**src/rtl/ysnp_pkg.sv**
```systemverilog
// ysnp_pkg: shared types and constants for the lock datapath.
//   guard_state_t : attempt_guard FSM states (IDLE, OPEN, DENY, LOCKOUT)
//   ST_*          : 2-bit STATUS codes decoded by the display block
//   status_of()   : maps a guard state to its display code
package ysnp_pkg;

  typedef enum logic [1:0] {
    IDLE    = 2'b00,
    OPEN    = 2'b01,
    DENY    = 2'b10,
    LOCKOUT = 2'b11
  } guard_state_t;

  localparam logic [1:0] ST_BLANK = 2'b00;
  localparam logic [1:0] ST_OPEN  = 2'b01;
  localparam logic [1:0] ST_NOPE  = 2'b10;
  localparam logic [1:0] ST_LOCK  = 2'b11;

  function automatic logic [1:0] status_of(input guard_state_t s);
    case (s)
      OPEN:    status_of = ST_OPEN;
      DENY:    status_of = ST_NOPE;
      LOCKOUT: status_of = ST_LOCK;
      default: status_of = ST_BLANK;
    endcase
  endfunction

endpackage

```
**src/rtl/hold_timer.sv**
```systemverilog
// hold_timer: loadable down-counter used for both the unlock window and the
// lockout hold (only one of them is ever active).
//   CLK, RST_N : clock, asynchronous active-low reset
//   load       : load load_val this cycle (takes priority over run)
//   load_val   : value to load
//   run        : decrement by one per cycle; saturates at zero
//   count      : current counter value
//   zero       : count == 0
module hold_timer #(
  parameter int unsigned W = 4
) (
  input  logic         CLK,
  input  logic         RST_N,
  input  logic         load,
  input  logic [W-1:0] load_val,
  input  logic         run,
  output logic [W-1:0] count,
  output logic         zero
);

  logic [W-1:0] count_q;

  always_ff @(posedge CLK or negedge RST_N) begin
    if (!RST_N) begin
      count_q <= '0;
    end else if (load) begin
      count_q <= load_val;
    end else if (run && (count_q != '0)) begin
      count_q <= count_q - 1'b1;
    end
  end

  assign count = count_q;
  assign zero  = (count_q == '0);

endmodule

```
**src/rtl/attempt_guard.sv**
```systemverilog
// attempt_guard: consumes the password-compare result at the end of each
// entry sequence; grants a timed unlock window on a match, counts
// consecutive failures otherwise, and enforces a timed lockout after
// MAX_FAILS consecutive failures.
//   CLK, RST_N  : divided system clock, asynchronous active-low reset
//   CHECK       : one-cycle strobe, entry sequence complete
//   MATCH       : compare result, sampled only with CHECK
//   CREATE      : password-create mode, masks CHECK
//   UNLOCK      : high in the unlock window
//   LOCKED      : high during lockout
//   FAILS       : consecutive-failure count
//   STATUS      : display code (blank/OPEN/NOPE/LOCK)
//   state_dbg_o : current FSM state, for observation
//   tmr_dbg_o   : current hold-timer value, for observation
//
// Strobe semantics: CHECK has no ready/back-pressure. A cycle with CHECK=1
// and CREATE=0 is a valid check; it is consumed in that same cycle when the
// FSM is in IDLE or DENY and silently dropped in OPEN or LOCKOUT. Results
// appear on the outputs one CLK edge later.
module attempt_guard
  import ysnp_pkg::*;
#(
  parameter int unsigned MAX_FAILS   = 3,
  parameter int unsigned OPEN_CYCLES = 200,
  parameter int unsigned LOCK_CYCLES = 1000,
  parameter int unsigned TMR_W =
    $clog2(((OPEN_CYCLES > LOCK_CYCLES) ? OPEN_CYCLES : LOCK_CYCLES) + 1)
) (
  input  logic             CLK,
  input  logic             RST_N,
  input  logic             CHECK,
  input  logic             MATCH,
  input  logic             CREATE,
  output logic             UNLOCK,
  output logic             LOCKED,
  output logic [2:0]       FAILS,
  output logic [1:0]       STATUS,
  output guard_state_t     state_dbg_o,
  output logic [TMR_W-1:0] tmr_dbg_o
);

  guard_state_t     state_q, state_d;
  logic [2:0]       fails_q, fails_d;
  logic             unlock_q, locked_q;
  logic [1:0]       status_q;

  logic             valid_check;
  logic             last_fail;
  logic             tmr_load;
  logic [TMR_W-1:0] tmr_val;
  logic             tmr_run;
  logic             tmr_zero;
  logic [TMR_W-1:0] tmr_count;

  assign valid_check = CHECK && !CREATE;
  // Widened by one bit so FAILS+1 is compared without wrap.
  assign last_fail   = (({1'b0, fails_q} + 4'd1) == 4'(MAX_FAILS));
  assign tmr_run     = (state_q == OPEN) || (state_q == LOCKOUT);

  always_comb begin
    state_d  = state_q;
    fails_d  = fails_q;
    tmr_load = 1'b0;
    tmr_val  = '0;
    case (state_q)
      IDLE, DENY: begin
        if (valid_check) begin
          if (MATCH) begin
            state_d  = OPEN;
            fails_d  = '0;
            tmr_load = 1'b1;
            tmr_val  = TMR_W'(OPEN_CYCLES - 1);
          end else if (last_fail) begin
            state_d  = LOCKOUT;
            fails_d  = '0;
            tmr_load = 1'b1;
            tmr_val  = TMR_W'(LOCK_CYCLES - 1);
          end else begin
            state_d = DENY;
            fails_d = fails_q + 3'd1;
          end
        end
      end
      OPEN, LOCKOUT: begin
        // Timer at zero marks the final cycle of the hold.
        if (tmr_zero) state_d = IDLE;
      end
      default: state_d = IDLE;
    endcase
  end

  // Outputs are decoded from the next state and registered alongside it,
  // which makes them a glitch-free Moore decode of state_q.
  always_ff @(posedge CLK or negedge RST_N) begin
    if (!RST_N) begin
      state_q  <= IDLE;
      fails_q  <= '0;
      unlock_q <= 1'b0;
      locked_q <= 1'b0;
      status_q <= ST_BLANK;
    end else begin
      state_q  <= state_d;
      fails_q  <= fails_d;
      unlock_q <= (state_d == OPEN);
      locked_q <= (state_d == LOCKOUT);
      status_q <= status_of(state_d);
    end
  end

  hold_timer #(.W(TMR_W)) u_hold_timer (
    .CLK      (CLK),
    .RST_N    (RST_N),
    .load     (tmr_load),
    .load_val (tmr_val),
    .run      (tmr_run),
    .count    (tmr_count),
    .zero     (tmr_zero)
  );

  assign UNLOCK      = unlock_q;
  assign LOCKED      = locked_q;
  assign FAILS       = fails_q;
  assign STATUS      = status_q;
  assign state_dbg_o = state_q;
  assign tmr_dbg_o   = tmr_count;

endmodule

```
**config.mk**
```make
export PLATFORM = ihp-sg13g2
export DESIGN_NAME = attempt_guard
export DESIGN_NICKNAME = d
export VERILOG_FILES = /design/src/rtl/ysnp_pkg.sv /design/src/rtl/hold_timer.sv /design/src/rtl/attempt_guard.sv
export SDC_FILE = /design/constraint.sdc
export NUM_CORES = 1
export LEC_CHECK = 0
export BUFFER_PORTS_ARGS = -buffer_cell sg13g2_buf_2
export CAP_MARGIN = 10
export CORE_AREA = 20 20 83 86
export CTS_BUF_LIST = sg13g2_buf_16
export DETAILED_ROUTE_END_ITERATION = 10
export DIE_AREA = 0 0 103 106
export PLACE_DENSITY = 0.68
export RECOVER_POWER = 50
export SLEW_MARGIN = 10
export SYNTH_ARGS = -nofsm -noshare
export SYNTH_HDL_FRONTEND = slang
export SYNTH_SLANG_ARGS = --single-unit
```
**constraint.sdc**
```tcl
create_clock -name CLK -period 1.3 [get_ports CLK]
set_input_delay 0.26 -clock CLK [delete_from_list [all_inputs] [get_ports CLK]]
set_output_delay 0.26 -clock CLK [all_outputs]
set_load 0.02 [all_outputs]
```
==> results of run 1 <==
worst register-to-register path: stages (launching register included):
cell and delay, ns:
dfrbpq_1 0.21, nor3_2 0.20, nand4_1 0.31, nand2_1 0.13, o21ai_1 0.08
synth_stat cells:
| cell type | number | share of area |
|---|---|---|
| nand4_1 | 2 | 0.013 |
| nand2b_2 | 1 | 0.0089 |
| nand3b_1 | 3 | 0.023 |
| mux2_1 | 2 | 0.022 |
| a21oi_1 | 6 | 0.034 |
| nor2b_1 | 2 | 0.011 |
| dfrbpq_1 | 17 | 0.51 |
| and2_1 | 1 | 0.0056 |
| nor3_2 | 1 | 0.010 |
| nor2b_2 | 1 | 0.0078 |
| nor3_1 | 4 | 0.022 |
| buf_2 | 2 | 0.011 |
| and3_1 | 3 | 0.023 |
| or3_1 | 1 | 0.0078 |
| nand3_1 | 8 | 0.045 |
| nand2b_1 | 5 | 0.028 |
| nand2_1 | 10 | 0.045 |
| a221oi_1 | 1 | 0.0089 |
| nor2_1 | 8 | 0.036 |
| a22oi_1 | 2 | 0.013 |
| a21o_1 | 4 | 0.031 |
| buf_1 | 2 | 0.0089 |
| inv_1 | 4 | 0.013 |
| o21ai_1 | 9 | 0.050 |
| nor4_1 | 1 | 0.0067 |
path summary, 6_finish.rpt:
kind	from	depth (start not counted)	to
setup / recovery	u_hold_timer.count[4]	4	UNLOCK
hold / removal	state_dbg_o[1]	1	UNLOCK
setup reg to reg	u_hold_timer.count[4]	4	UNLOCK
hold reg to reg	state_dbg_o[1]	1	UNLOCK
max in group asynchronous	RST_N	2	UNLOCK
min in group asynchronous	RST_N	1	u_hold_timer.count[6]
cell type report:
cell class | count | area, um^2 | share of cell area
inverters | 4 | 21.8 | 0.0106
repair buffers | 27 | 220 | 0.107
clock inverters | 3 | 16.3 | 0.00795
flip-flops and latches | 17 | 833 | 0.405
multi-input cells | 75 | 737 | 0.359
clock buffers | 5 | 227 | 0.110
sequential cells by signal, indices dropped and copies added, names as in the netlist:
signal and count:
UNLOCK 1, STATUS 1, FAILS 3, state_dbg_o 1, u_hold_timer.count 10, LOCKED 1
kinds of logic (layout without fill, tap and decap cells):
| family | Yosys count | after routing |
|---|---|---|
| AOI/OAI and AO/OA | 22 | 22 |
| buffers and inverters | 8 | 39 |
| DFF | 17 | 17 |
| muxes | 2 | 2 |
| and+or+nand+nor | 51 | 51 |
layer usage:
metal | routed length (um) | track usage | vias up | part of all wire
Metal1 | - | - | 427 | -
Metal2 | 1760 | 0.116 | 345 | 0.56
Metal3 | 1350 | 0.0655 | 13 | 0.43
Metal4 | 47 | 0 | 0 | 0.015
Metal5 | 0 | 0 | - | 0
through the flow:
step	instance area, um^2	total power, mW	worst slack [ns]	hold WS, ns	cells
after floorplan	1620	1.07	0.388	0.357	100
after global placement	1830	1.21	0.213	0.328	123
after detailed placement	1830	1.21	0.241	0.334	123
after CTS	2070	1.96	0.276	0.315	131
after global routing	2050	2.00	0.196	0.361	131
final	2050	1.93	0.256	0.339	131
where the power goes:
part / internal, mW / switching [mW]
combinational: 0.110 / 0.171
clock: 0.565 / 0.177
sequential: 0.832 / 0.0739
total: 1.51 / 0.422
==> metrics, run 1 <==
GR Overflow Total=0; Cell Rows=16; Max Slew Vio Count=0; Yosys reg bits=17; syn_nets=105; Post-CTS Hold Fix Bufs=0; endpoints failing setup=0; total leakage power=118 nW; Compound-Gate Fraction of Synth Area=0.137; Slew @ Worst Pin=0.273 ns; crit-path max FO=6; overall global routing resource usage=0.0434; max-cap violations=0; CP top delay family=simple AND/OR/NAND/NOR gates; PwrDens=939 mW/mm^2; DR iter-0 viols=45; die area=0.0109 mm^2; pins over their fanout limit=0; vias in the first global route=816; Hold WC Path Type=reg2reg; Syn Inst Count=100; Worst Path Arrival=1.05 ns; Ys Warns=1; Final GP Congestion=0.509; Worst-path clk slew=0.02 ns; Remaining DRCs=0; Area growth, synth to finish=26.5%; critical path class=reg2reg; post-synthesis xor/xnor area fraction=0; TritonCTS clock tree=done; unrepaired setup endpoints after global routing=false; R2R setup slack=0.26 ns; fmax=958 MHz; htree depth=2; Slew HR=0.891; tap cells=0; Die Ht=106 um; fin util=0.544; slowest CP cell=nand4_1; setup bufs post-CTS=0; largest net degree at the start of global routing=9; initial antenna violation count=0; I/O Pins=24; Routed Antenna Nets=0; # fillers=226; core area=0.00377 mm^2; Buf+Inv Stages, Crit Path=0; nets@finish=135; TritonCTS Buffers=5; share of layout cells above drive strength 1=0.160; Resize count post-CTS=0; Final Hold Viols=0; Max VDD drop=4.38 mV; Clock Tree Root=buf_16; final period utilization=0.803; PortBufs=23; main combinational cell family by area after synthesis=simple AND/OR/NAND/NOR gates; Setup TNS=0 ns; CP max stage delay=0.31 ns; Final HPWL DP=2510 um; commonest non-fill, non-tap cell in the layout=dfrbpq_1; min Tclk post-route=1.04 ns; nature of the critical path endpoint=flop; Worst Skew=0.00108 ns; n_diodes=0; syn avg cell area=16.2 um^2; global-route wire length before repair=5110 um; Initial Util=0.430; Skew-Pair Late Insertion Delay=0.13 ns; status=finished clean; Vias=785; cells along the critical path=nor3_2, nand4_1, nand2_1, o21ai_1; sequential share of the synthesized area=0.513; Max clock buf depth=2; startpoint types=flop; WL final=3160 um; drt pass-1 iters=4; post-synthesis cell type count=25; simple-gate portion of the synthesized area=0.294; mapped cell area=0.00162 mm^2; WP data required=1.31 ns; routed len/inst=24.1 um; clock sink total=17; die width=103 um; commonest cells after routing, fill and taps aside=17 x dfrbpq_1, 14 x buf_1, 13 x buf_2; post-synthesis mux area share=0.0223; Vias/cell=5.99
No activity file was read; power rests on OpenSTA's default activity.
==> run 2, diff against run 1 <==
Clock period 1.3 ns to 1.1 ns, I/O delays scaled along.
==> run 2 against run 1 <==
  * Register-to-register slack worse by 0.13 ns
  * Setup slack worse by 0.13 ns
  * Via count is 0.13% higher
  * Cell area is 1.1% higher
  * Clock skew is 0.00067 ns higher
  * Die area stayed put
  * Routed wire length is 2.6% lower
  * Combinational power is 24% higher
  * Non-clock buffer count is 3 higher
  * Power is 19% higher
  * Critical path type unchanged
  * Highest routed layer unchanged
==> metrics, run 2 (synthesized netlist as in run 1, its figures left out) <==
max reg flops=10 (unchanged); clock power share=0.388 (was 0.385); Initial Util=0.430 (unchanged); initial antenna violation count=0 (unchanged); PwrDens=1110 mW/mm^2 (was 939 mW/mm^2); Flop pwr share=0.460 (was 0.469); largest net degree at the start of global routing=9 (unchanged); unrepaired setup endpoints after global routing=false (unchanged); Die Ht=106 um (unchanged); Hold WC Path Type=in2async (was reg2reg); nets@finish=138 (was 135); Setup TNS=0 ns (unchanged); final period utilization=0.888 (was 0.803); endpoints failing setup=0 (unchanged); Switching Share=0.223 (was 0.219); commonest cells after routing, fill and taps aside=17 x dfrbpq_1, 17 x buf_1, 13 x buf_2 (was 17 x dfrbpq_1, 14 x buf_1, 13 x buf_2); GR Overflow Total=0 (unchanged); Metal3 Use GR=0.0668 (was 0.0655); htree depth=2 (unchanged); Final GP Congestion=0.507 (was 0.509); TritonCTS Buffers=5 (unchanged); Metal4 Use GR=0 (unchanged); Worst Skew=0.00175 ns (was 0.00108 ns); Skew-Pair Late Insertion Delay=0.13 ns (about the same); Slew HR=0.885 (was 0.891); vias in the first global route=816 (unchanged); PortBufs=23 (unchanged); Area growth, synth to finish=27.8% (was 26.5%); Vias/cell=5.87 (was 5.99); share of layout cells above drive strength 1=0.157 (was 0.160); drt pass-1 iters=4 (unchanged); total leakage power=118 nW (about the same); overall global routing resource usage=0.0427 (was 0.0434); slowest CP cell=dfrbpq_1 (was nand4_1); combinational share of power=0.151 (was 0.146); setup bufs post-CTS=0 (unchanged); Max clock buf depth=2 (unchanged); max-cap violations=0 (unchanged); routed len/inst=22.9 um (was 24.1 um); n_diodes=0 (unchanged); Clock Tree Root=buf_16 (unchanged); crit-path max FO=7 (was 6); die area=0.0109 mm^2 (unchanged); Buf+Inv Stages, Crit Path=0 (unchanged); cells along the critical path=nor2b_2, nand3b_1, nand2b_2, mux2_1 (was nor3_2, nand4_1, nand2_1, o21ai_1); Worst Path Arrival=0.99 ns (was 1.05 ns); global-route wire length before repair=4990 um (was 5110 um); Worst-path clk slew=0.02 ns (about the same); fin util=0.550 (was 0.544); Cell Rows=16 (unchanged); Remaining DRCs=0 (unchanged); Post-CTS Hold Fix Bufs=0 (unchanged); Max VDD drop=8.31 mV (was 4.38 mV); startpoint types=flop (unchanged); critical path class=reg2reg (unchanged); Resize count post-CTS=0 (unchanged); I/O Pins=24 (unchanged); switching pwr=0.514 mW (was 0.422 mW); internal power=1.79 mW (was 1.51 mW); pins over their fanout limit=0 (unchanged); Slew @ Worst Pin=0.287 ns (was 0.273 ns); die width=103 um (unchanged); fmax=1020 MHz (was 958 MHz); tap cells=0 (unchanged); Metal2 Use GR=0.110 (was 0.116); Final HPWL DP=2430 um (was 2510 um); WL final=3070 um (was 3160 um); Vias=786 (was 785); clock sink total=17 (unchanged); GRT Max-Usage Layer=Metal2 (unchanged); core area=0.00377 mm^2 (unchanged); CP top delay family=simple AND/OR/NAND/NOR gates (unchanged); WP data required=1.11 ns (was 1.31 ns); status=finished clean (unchanged); CP max stage delay=0.22 ns (was 0.31 ns); Final Hold Viols=0 (unchanged); nature of the critical path endpoint=flop (unchanged); Routed Antenna Nets=0 (unchanged); min Tclk post-route=0.977 ns (was 1.04 ns); DR iter-0 viols=53 (was 45); TritonCTS clock tree=done (unchanged); worst hold slack=0.319 ns (was 0.339 ns); Max Slew Vio Count=0 (unchanged)
run 2: cell count changes in the layout (fill, tap and decap cells not counted), sizes merged:
cell / previous run / this run
buf: 32 / 35
run 2: power groups by stage:
stage                     combinational, mW  clock, mW  sequential, mW
after detailed placement              0.367          0            1.07
after global placement                0.369          0            1.07
after CTS                             0.374      0.907            1.06
final                                 0.348      0.894            1.06
after global routing                  0.389      0.935            1.07
after floorplan                       0.137          0            1.13
run 2: path summary, 6_finish.rpt:
kind / start / end / slack [ns] / cells past startpoint
max: STATUS[0] / u_hold_timer.count[4] / 0.12 / 4
min: RST_N / u_hold_timer.count[6] / 0.32 / 1
max reg2reg: STATUS[0] / u_hold_timer.count[4] / 0.12 / 4
min reg2reg: state_dbg_o[1] / UNLOCK / 0.33 / 1
max in group asynchronous: RST_N / state_dbg_o[1] / 0.50 / 2
min in group CLK: state_dbg_o[1] / UNLOCK / 0.33 / 1
run 2: stage by stage:
step	total power [mW]	worst slack [ns]	std cells	instance area, um^2
final	2.30	0.123	134	2080
after global routing	2.40	0.0169	134	2080
after CTS	2.34	0.119	134	2090
after detailed placement	1.44	0.0532	126	1850
after global placement	1.44	0.0770	126	1850
after floorplan	1.27	0.188	100	1620
run 2: area by class of cell:
cell class / count / area, um^2
sequential: 17 / 833
clock inverter: 3 / 16.3
timing repair buffer: 30 / 241
inverter: 4 / 21.8
clock buffer: 5 / 227
multi-input combinational: 75 / 737
fill: 222 / 1700
run 2: routing by layer:
layer   part of all wire  wire length, um
Metal5                 0                0
Metal4             0.014               44
Metal2              0.55             1680
Metal3              0.44             1350
==> run 3, diff against run 2 <==
Settings changed: CELL_PAD_IN_SITES_DETAIL_PLACEMENT set to 1, CELL_PAD_IN_SITES_GLOBAL_PLACEMENT set to 1, CORE_AREA 20 20 83 86 to not set, CORE_MARGIN set to 20, CORE_UTILIZATION set to 41, DIE_AREA 0 0 103 106 to not set, PLACE_DENSITY 0.68 to 0.83.
==> run 3 against run 2 <==
  * Critical path type unchanged
  * Sequential cell count is the same
  * Setup slack lost 0.033 ns
  * Combinational power shrank 2%
  * Worst hold slack lost 0.042 ns
  * Sequential power is essentially flat
  * Global-route usage grew 0.72 points
  * Power is essentially flat
  * Clock skew shrank 0.0014 ns
  * Critical path depth is the same
  * Die area shrank 3.0%
  * First-iteration DRC count shrank 30%
  * Highest routed layer unchanged
  * Clock power shrank 0.7%
==> metrics, run 3 (synthesized netlist as in run 1, its figures left out) <==
Initial Util=0.459 (was 0.430); Vias/cell=6.23 (was 5.87); htree depth=2 (unchanged); Max Slew Vio Count=0 (unchanged); final period utilization=0.918 (was 0.888); Final HPWL DP=2690 um (was 2430 um); Remaining DRCs=0 (unchanged); TritonCTS Buffers=5 (unchanged); drt pass-1 iters=4 (unchanged); tap cells=0 (unchanged); GR Overflow Total=0 (unchanged); commonest cells after routing, fill and taps aside=17 x dfrbpq_1, 15 x buf_1, 13 x buf_2 (was 17 x dfrbpq_1, 17 x buf_1, 13 x buf_2); DR iter-0 viols=37 (was 53); Setup TNS=0 ns (unchanged); # fillers=240 (was 222); overall global routing resource usage=0.0498 (was 0.0427); status=finished clean (unchanged); max reg flops=10 (unchanged); WP data required=1.11 ns (about the same); I/O Pins=24 (unchanged); global-route wire length before repair=5570 um (was 4990 um); Vias=829 (was 786); core area=0.00354 mm^2 (was 0.00377 mm^2); fin util=0.587 (was 0.550); min Tclk post-route=1.01 ns (was 0.977 ns); WL final=3490 um (was 3070 um); Final WS setup=0.0903 ns (was 0.123 ns); Max VDD drop=14.0 mV (was 8.31 mV); vias in the first global route=846 (was 816); Routed Antenna Nets=0 (unchanged); Placed Instances=124 (was 126); Non-Filler Instances=133 (was 134); critical path class=reg2reg (unchanged); crit-path max FO=6 (was 7); n_diodes=0 (unchanged); total leakage power=91.2 nW (was 118 nW); Resize count post-CTS=0 (unchanged); design area=0.00208 mm^2 (unchanged); clock sink total=17 (unchanged); startpoint types=flop (unchanged); fmax=990 MHz (was 1020 MHz); Final Hold Viols=0 (unchanged); Worst-path clk slew=0.02 ns (about the same); pins over their fanout limit=0 (unchanged); Die Ht=103 um (was 106 um); die width=103 um (about the same); nature of the critical path endpoint=flop (unchanged); initial antenna violation count=0 (unchanged); Clock Tree Root=buf_16 (unchanged); Final GP Congestion=0.497 (was 0.507); Slew @ Worst Pin=0.292 ns (was 0.287 ns); total power=2.30 mW (about the same); Max clock buf depth=2 (unchanged); Worst Path Arrival=1.02 ns (was 0.99 ns); Skew-Pair Late Insertion Delay=0.13 ns (about the same); share of layout cells above drive strength 1=0.165 (was 0.157); PwrDens=1110 mW/mm^2 (about the same); register area=833 um^2 (unchanged); Worst Skew=0.000362 ns (was 0.00175 ns); nets@finish=137 (was 138); routed len/inst=26.3 um (was 22.9 um); Cell Rows=15 (was 16); pre-CTS setup slack=0.0483 ns (was 0.0532 ns); commonest non-fill, non-tap cell in the layout=dfrbpq_1; max-cap violations=0 (unchanged); Post-CTS Hold Fix Bufs=0 (unchanged); TritonCTS clock tree=done (unchanged); Hold WC Path Type=in2async (unchanged); largest net degree at the start of global routing=9 (unchanged); area of the multi-input gates=737 um^2 (unchanged); die area=0.0106 mm^2 (was 0.0109 mm^2); unrepaired setup endpoints after global routing=false (unchanged); Area growth, synth to finish=27.8% (unchanged); endpoints failing setup=0 (unchanged); placed inst area=0.00184 mm^2 (was 0.00185 mm^2); worst hold slack=0.277 ns (was 0.319 ns); Slew HR=0.883 (was 0.885); PortBufs=23 (unchanged)
[run 3: cell count changes in the layout (fill, tap and decap cells not counted), sizes merged]
| cell | before | now |
|---|---|---|
| buf | 35 | 34 |
[run 3: per-layer routing]
metal   global-route usage  up-vias  wire length, um
Metal4                   0        0               35
Metal2               0.133      389             1960
Metal3              0.0739        8             1490
Metal5                   0        -                0
Metal1                   -      432                -
[run 3: layout make-up]
type / count / share of cell area
Multi-Input combinational cell: 75 / 0.355
Sequential cell: 17 / 0.401
Clock inverter: 3 / 0.00787
Inverter: 4 / 0.0105
Clock buffer: 5 / 0.109
Timing Repair Buffer: 29 / 0.116
[run 3: path summary, 6_finish.rpt]
path | to | slack (ns) | cells after the start | startpoint
max | u_hold_timer.count[4] | 0.09 | 4 | u_hold_timer.count[4]
max in group asynchronous | u_hold_timer.count[6] | 0.53 | 2 | RST_N
min in group CLK | FAILS[2] | 0.33 | 1 | FAILS[2]
min reg2reg | FAILS[2] | 0.33 | 1 | FAILS[2]
min | u_hold_timer.count[7] | 0.28 | 1 | RST_N
max reg2reg | u_hold_timer.count[4] | 0.09 | 4 | u_hold_timer.count[4]
[run 3: what timing repair did]
action,CTS,global route
setup buffers,0,1
hold endpoints to repair,0,0
endpoints found under the setup margin,0,7
[run 3: critical path: stages, from the launching register on]
cell and delay, ns:
dfrbpq_1 0.22, nor3_2 0.21, nand3_1 0.23, nand2b_2 0.07, mux2_1 0.17
[run 3: power breakdown]
group / switching, mW / internal (mW) / total, mW
registers: 0.0915 / 0.983 / 1.07
clock network: 0.220 / 0.668 / 0.888
logic: 0.209 / 0.132 / 0.341
